## src/rtl/alu_arbiter.sv

```systemverilog
// alu_arbiter: round-robin sharing of one MIPS ALU between an execute port and a branch/address port.
module alu_arbiter #(
    parameter int          ALU_LAT   = 2,
    parameter logic [3:0]  IDLE_CODE = 4'b0101
) (
    input  logic        clk,
    input  logic        rst_n,
    input  logic        req0_valid,
    output logic        req0_ready,
    input  logic [31:0] req0_in_1,
    input  logic [31:0] req0_in_2,
    input  logic [3:0]  req0_ctrl,
    input  logic [4:0]  req0_shamt,
    input  logic        req1_valid,
    output logic        req1_ready,
    input  logic [31:0] req1_in_1,
    input  logic [31:0] req1_in_2,
    input  logic [3:0]  req1_ctrl,
    input  logic [4:0]  req1_shamt,
    output logic        resp0_valid,
    output logic        resp1_valid,
    output logic [31:0] resp_out,
    output logic        resp_zero,
    output logic        resp_err,
    output logic [31:0] alu_in_1,
    output logic [31:0] alu_in_2,
    output logic [3:0]  alu_control,
    output logic [4:0]  alu_shamt,
    input  logic [31:0] alu_out,
    input  logic        alu_zero,
    output logic        busy
);
    typedef enum logic [1:0] {IDLE, EXEC, RESP} state_t;

    state_t      r_state;
    logic        r_ptr;
    logic        r_id;
    logic [3:0]  r_ctrl;
    logic [7:0]  r_cnt;
    logic [31:0] r_in_1;
    logic [31:0] r_in_2;
    logic [4:0]  r_shamt;
    logic [3:0]  r_alu_ctrl;
    logic [31:0] r_out;
    logic        r_zero;
    logic        r_err;
    logic        r_resp0;
    logic        r_resp1;
    logic        r_busy;

    logic        w_win0;
    logic        w_win1;
    logic        w_take;
    logic        w_sel;
    logic        w_legal;
    logic [31:0] w_in_1;
    logic [31:0] w_in_2;
    logic [3:0]  w_ctrl;
    logic [4:0]  w_shamt;

    // Arbitration: a lone requester wins; on a tie the pointer decides. Select the winner's operands.
    always_comb begin
        w_win0  = req0_valid && (!req1_valid || !r_ptr);
        w_win1  = req1_valid && (!req0_valid || r_ptr);
        w_take  = rst_n && (r_state == IDLE) && (w_win0 || w_win1);
        w_sel   = w_win1;
        w_in_1  = w_sel ? req1_in_1  : req0_in_1;
        w_in_2  = w_sel ? req1_in_2  : req0_in_2;
        w_ctrl  = w_sel ? req1_ctrl  : req0_ctrl;
        w_shamt = w_sel ? req1_shamt : req0_shamt;
        w_legal = w_ctrl inside {4'b0000, 4'b0001, 4'b0010, 4'b0011, 4'b0100, 4'b0111,
                                 4'b1000, 4'b1001, 4'b1010, 4'b1011, 4'b1100, 4'b1111};
    end

    assign req0_ready  = rst_n && (r_state == IDLE) && w_win0;
    assign req1_ready  = rst_n && (r_state == IDLE) && w_win1;
    assign resp0_valid = r_resp0;
    assign resp1_valid = r_resp1;
    assign resp_out    = r_out;
    assign resp_zero   = r_zero;
    assign resp_err    = r_err;
    assign alu_in_1    = r_in_1;
    assign alu_in_2    = r_in_2;
    assign alu_control = r_alu_ctrl;
    assign alu_shamt   = r_shamt;
    assign busy        = r_busy;

    // Issue/execute/respond sequencer; alu_control parks on IDLE_CODE outside EXEC so every issue is a transition.
    always_ff @(posedge clk or negedge rst_n) begin
        if (!rst_n) begin
            r_state    <= IDLE;
            r_ptr      <= 1'b0;
            r_id       <= 1'b0;
            r_ctrl     <= 4'b0;
            r_cnt      <= 8'd0;
            r_in_1     <= 32'd0;
            r_in_2     <= 32'd0;
            r_shamt    <= 5'd0;
            r_alu_ctrl <= IDLE_CODE;
            r_out      <= 32'd0;
            r_zero     <= 1'b0;
            r_err      <= 1'b0;
            r_resp0    <= 1'b0;
            r_resp1    <= 1'b0;
            r_busy     <= 1'b0;
        end else begin
            r_resp0 <= 1'b0;
            r_resp1 <= 1'b0;
            case (r_state)
                IDLE: begin
                    if (w_take) begin
                        r_id   <= w_sel;
                        r_ptr  <= !w_sel;
                        r_ctrl <= w_ctrl;
                        r_busy <= 1'b1;
                        if (w_legal) begin
                            r_state    <= EXEC;
                            r_cnt      <= 8'(ALU_LAT);
                            r_alu_ctrl <= w_ctrl;
                            r_in_1     <= w_in_1;
                            r_in_2     <= w_in_2;
                            r_shamt    <= w_shamt;
                        end else begin
                            r_state <= RESP;
                            r_out   <= 32'd0;
                            r_zero  <= 1'b0;
                            r_err   <= 1'b1;
                            r_resp0 <= !w_sel;
                            r_resp1 <= w_sel;
                        end
                    end
                end
                EXEC: begin
                    r_cnt <= r_cnt - 8'd1;
                    if (r_cnt == 8'd1) begin
                        r_state    <= RESP;
                        r_alu_ctrl <= IDLE_CODE;
                        r_out      <= alu_out;
                        r_zero     <= (r_ctrl == 4'b1010) && alu_zero;
                        r_err      <= 1'b0;
                        r_resp0    <= !r_id;
                        r_resp1    <= r_id;
                    end
                end
                RESP: begin
                    r_state <= IDLE;
                    r_busy  <= 1'b0;
                end
                default: begin
                    r_state <= IDLE;
                    r_busy  <= 1'b0;
                end
            endcase
        end
    end
endmodule

```

## config.mk

```make
export PLATFORM = asap7
export DESIGN_NAME = alu_arbiter
export DESIGN_NICKNAME = d
export VERILOG_FILES = /design/src/rtl/alu_arbiter.sv
export SDC_FILE = /design/constraint.sdc
export NUM_CORES = 1
export LEC_CHECK = 0
export BUFFER_PORTS_ARGS = -buffer_cell BUFx4_ASAP7_75t_R
export CAP_MARGIN = 20
export CORE_ASPECT_RATIO = 1.75
export CORE_MARGIN = 2
export CORE_UTILIZATION = 25
export CORNER = TC
export CTS_BUF_LIST = BUFx16f_ASAP7_75t_R
export DETAILED_ROUTE_END_ITERATION = 7
export GPL_TIMING_DRIVEN = 0
export REMOVE_ABC_BUFFERS = 1
export SETUP_SLACK_MARGIN = 10.0
export SYNTH_ARGS = -nofsm -noshare
export SYNTH_HDL_FRONTEND = slang
export SYNTH_SLANG_ARGS = --single-unit
```

## constraint.sdc

```tcl
# times in ps, capacitances in fF
create_clock -name clk -period 650 [get_ports clk]
set_clock_uncertainty 5 [all_clocks]
set_input_delay 0 -clock clk [delete_from_list [all_inputs] [get_ports clk]]
set_output_delay 0 -clock clk [all_outputs]
set_load 3 [all_outputs]
```

After elaboration in Yosys (flattened, before gate mapping)
Cells that the tools add are included.
{ "classes": {"n_addsub": 1, "n_eq_ne": 18, "n_mux": 37, "bitwise_logic": 1, "n_reduce_logical": 26} }
{ "op_table": {"columns": ["operator", "count"], "rows": [
  ["two-way mux 32 bit", 5],
  ["one-hot mux 32 bit (2 select lines)", 1],
  ["== test 4 bit, second input constant", 7],
  ["two-way mux 4 bit", 4],
  ["two-way mux 8 bit", 2],
  ["one-hot mux 8 bit (2 select lines)", 1],
  ["two-way mux 1 bit", 13],
  ["nonzero test 12 bit", 1],
  ["one-hot mux 1 bit (2 select lines)", 5],
  ["== test 4 x 2 -> 1 bit, second input constant", 2],
  ["== test 4 x 3 -> 1 bit, second input constant", 2],
  ["== test 8 x 1 -> 1 bit, second input constant", 1],
  ["!= test 2 bit, second input constant", 4],
  ["one-hot mux 4 bit (2 select lines)", 1],
  ["AND reduction 4 bit", 2],
  ["subtractor 8 x 1 -> 8 bit, second input constant", 1],
  ["logical AND 1 bit", 7],
  ["two-way mux 2 bit", 3],
  ["AND reduction 2 bit", 3],
  ["AND reduction 3 bit", 2],
  ["logical NOT 1 bit", 5],
  ["two-way mux 5 bit", 1],
  ["== test 4 x 1 -> 1 bit, second input constant", 1],
  ["logical NOT 4 bit", 1],
  ["6 further kinds", 8]
]} }
{ "totals": {"reg_bits": 126, "out_inout_bits": 112} }

Logic depth before layout (Yosys ltp)
Gate-level depths: netlist of run 1.
{ "depth": {"depth_word": 9, "ltp_mapped": 8} }

Least setup slack after synthesis of run 1
OpenSTA, ideal clock, no wires.
{ "synth_timing": {"path_type": "register to register", "startpoint": "register r_cnt[3]", "endpoint": "register r_out[23] (netlist: resp_out[23])", "setup_ps": 19.2, "arrival_ps": 262.9, "t_required_ps": 625.8, "setup_slack_ps": 362.9, "stages_incl_launch_ff": 7, "path_buffers": 1, "path_cell_list": "DFFASRHQNx1 > AND4x1 > AND5x2 > AND2x4 > BUFx3 > OA211x2 > AO21x1"} }
{ "synth_via": {"elab_chain_cells": 3} }
{ "synth_rtl": {"columns": ["item", "line", "text"], "rows": [
  ["start, declared", "39", "logic [7:0] r_cnt;"],
  ["start signal, assigned", "118", "r_cnt <= 8'(ALU_LAT);"],
  ["start signal, assigned", "134", "r_cnt <= r_cnt - 8'd1;"],
  ["== test 8 x 1 -> 1 bit", "135", "if (r_cnt == 8'd1) begin"],
  ["!= test 2 bit (no line)", null, null],
  ["AND reduction 4 bit (no line)", null, null],
  ["end signal, assigned", "138", "r_out <= alu_out;"],
  ["end, declared", "44", "logic [31:0] r_out;"]
]} }
Every way passes these cells.
A chain may end at the register's enable or synchronous reset.

Worst setup path in the final report of run 1
{ "layout_timing": {"startpoint": "register r_ptr", "endpoint": "register r_out[30] (netlist: resp_out[30])"} }
{ "layout_via": {"elab_chain_cells": 7, "elab_cells_between_ends": 24, "cone_classes": "eq/ne (13); mux (1); reduce/logical (10)"} }
{ "layout_rtl": {"columns": ["item", "line", "text"], "rows": [
  ["start, declared", "36", "logic r_ptr;"],
  ["start signal, assigned", "113", "r_ptr <= !w_sel;"],
  ["logical OR 1 bit or logical NOT 1 bit (tied branches)", "64, 63", null],
  ["logical AND 1 bit or logical OR 1 bit (tied branches)", "64, 63", null],
  ["two-way mux 4 bit or logical AND 1 bit (tied branches)", "69, 63", null],
  ["== test 4 x 1 -> 1 bit (tied with other cells)", "71", "w_legal = w_ctrl inside {4'b0000, 4'b0001, 4'b0010, 4'b0011, 4'b0100, 4'b0111,"],
  ["nonzero test 12 bit or logical AND 1 bit (tied branches)", "71, 65", null],
  ["!= test 2 bit (no line)", null, null],
  ["AND reduction 4 bit (no line) (*)", null, null]
]} }
Every way passes the cells marked *; elsewhere a longest branch is shown, timed or not.

==> results of run 1 <==
## path summary, 6_finish.rpt
path / to / slack, ps
worst min-delay path: alu_in_1[30] / 2
max in group asynchronous: resp_out[3] / 556
worst min register to register: resp_err / 53
min in group asynchronous: alu_in_2[3] / 9
worst max-delay path: resp_out[30] / 183
worst max register to register: resp_out[30] / 183
## power by group through the flow
stage	clock network, W	registers, W	logic (W)
CTS	0.000312	0.000131	0.0000745
finish	0.000306	0.000131	0.0000746
detailed placement	0	0.000133	0.0000628
global route	0.000320	0.000131	0.0000782
floorplan	0	0.000133	0.0000226
global placement	0	0.000133	0.0000605
## synthesized netlist by cell type
library cell	count
DFFASRHQNx1	126
INVx1	124
OA21x2	81
AND2x2	77
AND3x1	77
OR3x1	73
AO21x1	42
BUFx2	38
OA211x2	35
BUFx6f	13
AOI21x1	9
NAND2x1	7
BUFx3	6
AND4x1	3
AO32x1	3
OAI21x1	3
OAI22x1	3
AOI211x1	2
XOR2x2	2
AND2x4	1
AND3x4	1
AND5x2	1
AO221x1	1
AOI22x1	1
NOR2x2	1
NOR3x1	1
OR2x2	1
TIEHIx1	1
XNOR2x2	1
## through the flow
stage	setup WS (ps)	total power (W)	instance area [um^2]	utilization, %	hold WS, ps
floorplan	9.24	0.000156	99.8	-	-31.7
global placement	-164	0.000194	136	34.5	34.6
detailed placement	194	0.000196	139	35.4	16.5
CTS	191	0.000517	158	40.1	0.0692
global route	161	0.000528	158	40.2	0.191
finish	183	0.000511	158	40.2	1.62
## flip-flops by register name, summed over array words and instances, names as in the netlist, 2 cells and up
signal,flops
alu_shamt,5
r_ctrl,4
alu_in_1,32
r_state,2
resp_out,32
alu_in_2,32
r_cnt,8
alu_control,4
## metal layers
layer,up-vias,routed length (um)
M5,2,206
M6,0,0
M7,-,0
M2,4830,1130
M1,3413,-
M3,584,1450
M4,141,436
## tightest hold or removal path: cells and delay by family
family	cells	cell delay [ps]
compound gates	1	16
buf+inv	1	22
simple gates	2	42
## kinds of logic after synthesis
logic type / synth area share (%)
AO/OA/AOI/OAI: 18.9
flip-flops: 48.0
AND/OR/NAND/NOR: 21.9
other: 0.0439
buffers and inverters: 10.7
XOR/XNOR: 0.483
## layout make-up
class / instances / area (um^2) / area share (%)
clock buffers: 17 / 5.45 / 3.45
clock inverters: 15 / 1.22 / 0.776
inverters: 124 / 5.42 / 3.44
multi-input cells: 426 / 41.2 / 26.1
flip-flops and latches: 126 / 47.8 / 30.3
well taps: 194 / 5.66 / 3.58
tie cells: 126 / 5.51 / 3.49
repair buffers: 472 / 45.7 / 28.9
## repair_timing
| item | 4_1_cts | 5_1_grt |
|---|---|---|
| gates resized for setup | 0 | 0 |
| setup endpoints to repair | 0 | 0 |
| hold endpoints to repair | 132 | 1 |
| hold buffers | 161 | 1 |
==> qor.csv, run 1 <==
stage;metric;value;unit
status;outcome;finished, final reports clean;
die;FP Rows;97;
worst_setup_path;CP Data Arrival Time;513;ps
synthesis;Yosys cell types;29;
grt;M4 usage;4.23;%
power_and_ir_drop;Internal Power;0.000367;W
worst_setup_path;reg2reg path depth;6;
worst_setup_path;CP top delay family;simple AND/OR/NAND/NOR gates;
hold_path;worst min path class;in -> reg;
power_and_ir_drop;Reg power frac;25.6;%
power_and_ir_drop;Lkg Pwr;160;nW
grt;first-pass GRT wire length;4840;um
hold_path;Worst Hold Depth;4;
route;WL final;3230;um
grt;GR Layer Usage M2;12.7;%
worst_setup_path;crit path capture type;flop;
synthesis;syn_area_per_cell;0.136;um^2
worst_setup_path;CP Class;reg -> reg;
route;DRT iter0 DRCs;151;
worst_setup_path;CP cell instances;NAND2x1, BUFx6f, AND4x1, OA21x2, NOR2x2, AO21x1;
synthesis;area leader, netlist;DFFASRHQNx1;
timing;slew of the pin with the lowest slew margin;228;ps
final_layout;Non-Filler Instances;1500;
die;Die X;19.1;um
worst_setup_path;critical path depth;6;
route;router iterations before antenna repair;4;
grt;largest net degree at the start of global routing;79;
final_layout;commonest non-fill, non-tap cell in the layout;BUFx4;
final_layout;Layout Nets;1476;
clock_tree;Clock Tree Root;BUFx16f;
route;Routed Antenna Nets;0;
timing;Pins Over Slew Limit;0;
clock_tree;Num Clock Sinks;126;
timing;period utilization;71.8;%
clock_tree;CTS tree;done;
synthesis;synthesized instance count;734;
clock_tree;Bufs on Longest Clock Path;2;
timing;slew margin rel.;28.6;%
synthesis;Ys Warns;1;
power_and_ir_drop;P_sw;0.000145;W
synthesis;top cell type's share of synthesized area;48.0;%
grt;GR Util M3;12.6;%
final_layout;ant diodes;0;
power_and_ir_drop;Comb power frac;14.6;%
worst_setup_path;startpoint type of the worst setup path;flop;
power_and_ir_drop;peak supply drop;0.00240;V
clock_tree;Post-CTS Setup Bufs;0;
final_layout;share of cells above drive strength 1;54.0;%
route;vias per cell;5.98;
grt;global-route total usage across every layer;6.64;%
route;via count;8970;
worst_setup_path;crit path launch;r_ptr;
synthesis;Seq/Total Area, Yosys;48.0;%
die;I/O Pins;295;
synthesis;synthesized flop and latch total;126;
worst_setup_path;worst r2r src;r_ptr;
die;Core Region;393;um^2
grt;gr ovfl total;0;
final_layout;most frequent cells in the layout;BUFx4, BUFx2, DFFASRHQNx1, TIEHIx1, INVx1;
worst_setup_path;slowest CP cell;NOR2x2;
timing;setup TNS;0;ps
timing;unrepaired setup endpoints after global routing;false;
synthesis;main area contributors after synthesis;DFFASRHQNx1, OA21x2, AND2x2;
power_and_ir_drop;Power Density;3240;nW/um^2
worst_setup_path;Max Fanout on Critical Path;35;
synthesis;cell area after synthesis;99.6;um^2
worst_setup_path;crit path buf inv count;1;
placement;IO Port Bufs;294;
power_and_ir_drop;switch share;28.3;%
clock_tree;CTS buffer count;17;
timing;setup violators final;0;
final_layout;Filler cells;1862;
route;DRC Markers;0;
final_layout;Area Growth Syn to Fin;58.5;%
worst_setup_path;CP required;696;ps
timing;Final min period;467;ps
die;Starting Density;25.3;%
worst_setup_path;Largest stage delay, worst path;96;ps
grt;number of global-route vias before repair;8477;
route;wire per inst;2.15;um
timing;Final Hold Fails;0;
placement;GP Congestion;0.531;
clock_tree;latest clock arrival within the worst-skew pair;60;ps
clock_tree;CTS clk-pin slew, worst paths;12;ps
timing;Peak Freq;2.14;GHz
grt;layer with the highest usage;M2;
hold_path;Worst Min Path Start;req1_in_1[30];
die;full die area;580;um^2
placement;dpl cells;1306;
job;max cap viols;0;
die;Die Y;30.4;um
placement;final HPWL from detailed placement;2480;um
clock_tree;depth of the CTS H-tree;4;
power_and_ir_drop;Clock power frac;59.9;%
Note: power is estimated with default switching activity, not from simulation.
==> run 2, diff against run 1 <==
Clock period 650 ps to 450 ps, I/O delays scaled along.
==> qor.csv, run 2 (synthesized netlist as in run 1, its figures left out) <==
stage;metric;value;unit;change
status;outcome;finished, final reports clean;;
route;Routed Antenna Nets;0;;unchanged
route;DRC Markers;0;;unchanged
power_and_ir_drop;Lkg Pwr;161;nW;+0.74%
grt;global-route total usage across every layer;6.67;%;+0.024 points
worst_setup_path;CP Class;reg -> reg;;
timing;post-route worst setup slack;36.6;ps;-146 ps
worst_setup_path;crit path launch;r_ptr;;
clock_tree;CTS tree;done;;
timing;Final min period;413;ps;-53.6 ps
worst_setup_path;Most common cell on crit path;BUFx10;;
grt;number of global-route vias before repair;8484;;+0.083%
job;max cap viols;0;;unchanged
final_layout;share of cells above drive strength 1;54.2;%;+0.26 points
final_layout;most frequent cells in the layout;BUFx4, BUFx2, DFFASRHQNx1, TIEHIx1, INVx1;;
timing;Pins Over Slew Limit;0;;unchanged
clock_tree;CTS buffer count;17;;unchanged
route;DRT iter0 DRCs;170;;+13%
final_layout;Layout Nets;1479;;+0.20%
grt;largest net degree at the start of global routing;79;;unchanged
hold_path;worst min path class;in -> reg;;
route;wire per inst;2.16;um;+0.23%
clock_tree;CTS clk-pin slew, worst paths;12;ps;about the same
worst_setup_path;CP required;485;ps;-211 ps
clock_tree;Bufs on Longest Clock Path;2;;unchanged
clock_tree;Num Clock Sinks;126;;unchanged
worst_setup_path;CP Data Arrival Time;449;ps;-64 ps
die;full die area;580;um^2;unchanged
clock_tree;latest clock arrival within the worst-skew pair;61;ps;about the same
timing;period utilization;91.9;%;+20 points
die;FP Rows;97;;unchanged
grt;gr ovfl total;0;;unchanged
worst_setup_path;startpoint type of the worst setup path;flop;;
final_layout;Area Growth Syn to Fin;59.1;%;
placement;final HPWL from detailed placement;2480;um;unchanged
die;Core Region;393;um^2;unchanged
placement;GP Congestion;0.531;;unchanged
worst_setup_path;slowest CP cell;DFFASRHQNx1;;
power_and_ir_drop;peak supply drop;0.00346;V;+44%
worst_setup_path;CP cell instances;NAND2x2, BUFx6f, AND4x1, OR3x2, BUFx10, BUFx10, OR3x1, BUFx2, OA21x2;;
die;Die X;19.1;um;unchanged
power_and_ir_drop;Power Density;4670;nW/um^2;+44%
final_layout;commonest non-fill, non-tap cell in the layout;BUFx4;;
timing;unrepaired setup endpoints after global routing;false;;
route;vias per cell;5.98;;about the same
grt;first-pass GRT wire length;4850;um;+0.23%
route;WL final;3240;um;+0.43%
timing;setup violators final;0;;unchanged
die;Starting Density;25.3;%;unchanged
timing;slew margin rel.;30.3;%;+1.7 points
worst_setup_path;Largest stage delay, worst path;79;ps;-17 ps
worst_setup_path;crit path capture type;flop;;
final_layout;Non-Filler Instances;1503;;+0.20%
timing;slew of the pin with the lowest slew margin;223;ps;-5.48 ps
worst_setup_path;Max Fanout on Critical Path;19;;-46%
final_layout;ant diodes;0;;unchanged
route;via count;8988;;+0.20%
timing;Final Hold Fails;0;;unchanged
placement;dpl cells;1306;;unchanged
clock_tree;depth of the CTS H-tree;4;;unchanged
die;Die Y;30.4;um;unchanged
placement;worst slack, placed;-5.68;ps;-200 ps
final_layout;Filler cells;1866;;+0.21%
placement;IO Port Bufs;294;;unchanged
worst_setup_path;worst r2r src;r_ptr;;
route;router iterations before antenna repair;4;;unchanged
die;I/O Pins;295;;unchanged
timing;Peak Freq;2.42;GHz;+13%
clock_tree;Clock Tree Root;BUFx16f;;
hold_path;Worst Min Path Start;req1_in_1[30];;
==> run 2: through the flow <==
stage | total power [W] | util (%) | TNS (ps) | hold slack [ps] | instance area [um^2]
after global placement | 0.000280 | 34.5 | -35147 | 34.6 | 136
final | 0.000739 | 40.3 | 0 | 1.62 | 158
after detailed placement | 0.000283 | 35.4 | -93.2 | 16.5 | 139
after floorplan | 0.000225 | - | -15954 | -31.7 | 99.8
after CTS | 0.000746 | 40.2 | 0 | 0.0692 | 158
after global routing | 0.000763 | 40.3 | 0 | 0.191 | 158
==> run 2: worst max-delay path: cells and delay by family (launching register included) <==
kind	cells	cell delay, ps
AOI/OAI and AO/OA	1	20
buffers and inverters	4	120
DFF	1	79
and+or+nand+nor	4	156
==> run 2: per-layer routing <==
layer  wire [um]  GRT usage (%)  up-vias
M7             0              0        -
M6             0         0.0315        0
M5           205           3.31        2
M4           442           4.23      144
M3          1460           12.7      584
M2          1130           12.7     4838
M1             -              -     3420
==> run 2: layout make-up <==
type                       count  area, um^2  area share [%]
sequential                   126        47.8            30.2
timing repair buffer         474        46.0            29.0
multi-input combinational    427        41.4            26.1
tap                          194        5.66            3.57
tie                          126        5.51            3.48
clock buffer                  17        5.45            3.44
inverter                     124        5.42            3.42
clock inverter                15        1.22           0.773
==> run 2: power by group <==
part | switching, W | total [W] | leakage (nW) | internal (W)
Sequential | 0 | 0.000189 | 18.4 | 0.000189
Combinational | 0.0000388 | 0.000108 | 132 | 0.0000688
Clock | 0.000171 | 0.000443 | 10.1 | 0.000272
Total | 0.000210 | 0.000739 | 161 | 0.000529
==> run 2: worst paths after layout <==
| kind | to | slack, ps | cells past startpoint |
|---|---|---|---|
| min reg2reg | resp_err | 53 | 1 |
| min | alu_in_1[30] | 2 | 4 |
| max reg2reg | alu_in_2[6] | 37 | 9 |
| min in group asynchronous | alu_in_2[3] | 9 | 5 |
| max | alu_in_2[6] | 37 | 9 |
| max in group asynchronous | resp_out[3] | 357 | 5 |
==> run 2: what timing repair did <==
action                                  CTS  global route
cloned                                    1             0
endpoints found under the setup margin   43            51
pin swaps                                 0             2
endpoints found under the hold margin   132             1
setup buffers                             0             2
hold buffers                            161             1
gates resized for setup                   2             1
==> run 3, diff against run 2 <==
Settings changed: PLACE_DENSITY from default to 0.58.
==> qor.csv, run 3 (synthesized netlist as in run 1, its figures left out) <==
stage;metric;value;unit;change
status;outcome;finished, violations left;;
status;violated checks;negative hold slack;;
worst_setup_path;CP Data Arrival Time;467;ps;+19 ps
route;DR WL M4;432;um;-2.3%
route;router iterations before antenna repair;4;;unchanged
grt;global-route total usage across every layer;6.67;%;about the same
timing;Pins Over Slew Limit;0;;unchanged
grt;largest net degree at the start of global routing;79;;unchanged
clock_tree;CTS clk-pin slew, worst paths;12;ps;about the same
power_and_ir_drop;Power Density;4650;nW/um^2;-0.36%
die;FP Rows;97;;unchanged
worst_setup_path;Worst setup endpoint;resp_out[12];;
power_and_ir_drop;P_sw;0.000209;W;-0.34%
power_and_ir_drop;Internal Power;0.000533;W;+0.75%
worst_setup_path;worst reg2reg setup slack;29;ps;-8 ps
worst_setup_path;reg2reg end;resp_out[12];;
timing;Peak Freq;2.37;GHz;-1.9%
worst_setup_path;crit path launch;r_ptr;;
route;vias per cell;5.91;;-1.2%
clock_tree;Num Clock Sinks;126;;unchanged
clock_tree;latest clock arrival within the worst-skew pair;66;ps;+5 ps
die;Die Y;30.4;um;unchanged
hold_path;worst min path class;in -> reg;;
worst_setup_path;reg2reg path depth;7;;-2
worst_setup_path;CP required;496;ps;+11 ps
clock_tree;Clock Tree Root;BUFx16f;;
final_layout;ant diodes;0;;unchanged
final_layout;Layout Nets;1496;;+1.1%
grt;first-pass GRT wire length;4900;um;+1.0%
worst_setup_path;CP Class;reg -> reg;;
power_and_ir_drop;peak supply drop;0.00343;V;-0.89%
route;routed wire length on M3;1480;um;+1.5%
route;Routed M2 length;1160;um;+2.7%
grt;number of global-route vias before repair;8513;;+0.34%
route;WL final;3250;um;+0.31%
placement;final HPWL from detailed placement;2500;um;+0.60%
final_layout;Area Growth Syn to Fin;60.3;%;
worst_setup_path;startpoint type of the worst setup path;flop;;
clock_tree;CTS tree;done;;
timing;Hold WS;-0.629;ps;-2.25 ps
final_layout;share of cells above drive strength 1;54.8;%;+0.51 points
timing;unrepaired setup endpoints after global routing;false;;
die;full die area;580;um^2;unchanged
timing;period utilization;93.6;%;+1.8 points
worst_setup_path;worst r2r src;r_ptr;;
final_layout;commonest non-fill, non-tap cell in the layout;BUFx4;;
timing;slew of the pin with the lowest slew margin;192;ps;-30.5 ps
timing;setup violators final;0;;unchanged
die;Starting Density;25.3;%;unchanged
timing;Final min period;421;ps;+7.99 ps
timing;setup TNS;0;ps;unchanged
clock_tree;Bufs on Longest Clock Path;2;;unchanged
worst_setup_path;Max Fanout on Critical Path;35;;+16
placement;IO Port Bufs;294;;unchanged
die;Die X;19.1;um;unchanged
job;max cap viols;0;;unchanged
power_and_ir_drop;switch share;28.2;%;-0.22 points
route;DRC Markers;0;;unchanged
grt;gr ovfl total;0;;unchanged
final_layout;most frequent cells in the layout;BUFx4, BUFx2, DFFASRHQNx1, TIEHIx1, INVx1;;
power_and_ir_drop;Comb power frac;15.3;%;+0.7 points
power_and_ir_drop;Lkg Pwr;160;nW;-0.46%
power_and_ir_drop;Clock power frac;59.3;%;-0.6 points
route;Max Used Layer;M6;;
clock_tree;CTS buffer count;17;;unchanged
placement;GP Congestion;0.540;;+1.7%
timing;slew margin rel.;39.9;%;+9.5 points
power_and_ir_drop;Reg power frac;25.4;%;about the same
route;DRT iter0 DRCs;164;;-3.5%
worst_setup_path;crit path capture type;flop;;
die;Core Region;393;um^2;unchanged
timing;Final Hold Fails;1;;+1
clock_tree;depth of the CTS H-tree;4;;unchanged
route;wire per inst;2.14;um;-0.81%
die;I/O Pins;295;;unchanged
route;Routed Antenna Nets;0;;unchanged
route;via count;8981;;-0.078%
==> run 3: cell count changes in the layout (fill, tap and decap cells not counted), sizes merged <==
cell	change
BUF	+17
CKINVDC	+1
INV	-1
==> run 3: area by class of cell <==
type,count,area (um^2)
Clock buffer,17,5.45
Clock inverter,15,1.40
Fill cell,1891,234
Inverter,124,5.42
Multi-Input combinational cell,427,41.3
Sequential cell,126,47.8
Tap cell,194,5.66
Tie cell,126,5.51
Timing Repair Buffer,491,47.1
==> run 3: routing by layer <==
metal | global-route usage [%] | vias up
M4 | 4.06 | 141
M3 | 12.9 | 580
M7 | 0 | -
M1 | - | 3454
M5 | 2.66 | 4
M6 | 0.221 | 0
M2 | 13.1 | 4802
==> run 3: how the worst min path moves through the flow <==
| stage | cells after the start | endpoint | slack, ps | start |
|---|---|---|---|---|
| after floorplan | 0 | alu_control[0] | -32 | rst_n |
| after global placement | 3 | r_ctrl[3] | 36 | req0_ctrl[3] |
| after detailed placement | 1 | r_cnt[6] | 18 | rst_n |
| after CTS | 4 | alu_in_1[16] | 0.1 | req0_in_1[16] |
| after global routing | 4 | alu_in_2[5] | 0.04 | req0_in_2[5] |
| final | 4 | alu_in_2[5] | -0.6 | req0_in_2[5] |
==> run 3: repair_timing <==
action / CTS / global route
endpoints found under the setup margin: 36 / 35
gates resized for setup: 2 / 0
hold buffers: 142 / 36
gates cloned: 1 / 0
pin swaps: 0 / 2
setup buffers: 0 / 3
hold endpoints to repair: 144 / 34
==> run 3: power groups by stage <==
stage / clock, W / sequential [W] / combinational, W
3_5_place_dp: 0 / 0.000193 / 0.0000907
6_report: 0.000441 / 0.000189 / 0.000114
4_1_cts: 0.000450 / 0.000189 / 0.000109
2_1_floorplan: 0 / 0.000193 / 0.0000327
5_1_grt: 0.000460 / 0.000188 / 0.000119
3_3_place_gp: 0 / 0.000193 / 0.0000875
==> run 3: critical path, stage by stage, from the launching register on <==
cell and delay, ps:
DFFASRHQNx1 74, NAND2x1 50, BUFx10 42, AND4x1 45, OA21x2 77, NOR2x2 31, BUFx6f 29, AO21x1 28
==> run 3: per-stage QoR <==
stage / util, % / setup WS, ps / total power [W] / instance area [um^2] / instances
3_3_place_gp: 34.5 / -361 / 0.000280 / 136 / 1290
4_1_cts: 39.8 / 16.2 / 0.000747 / 157 / 1481
2_1_floorplan: - / -191 / 0.000225 / 99.8 / 802
6_report: 40.6 / 28.6 / 0.000743 / 160 / 1520
3_5_place_dp: 35.4 / -8.99 / 0.000283 / 139 / 1306
5_1_grt: 40.6 / 11.7 / 0.000768 / 160 / 1520
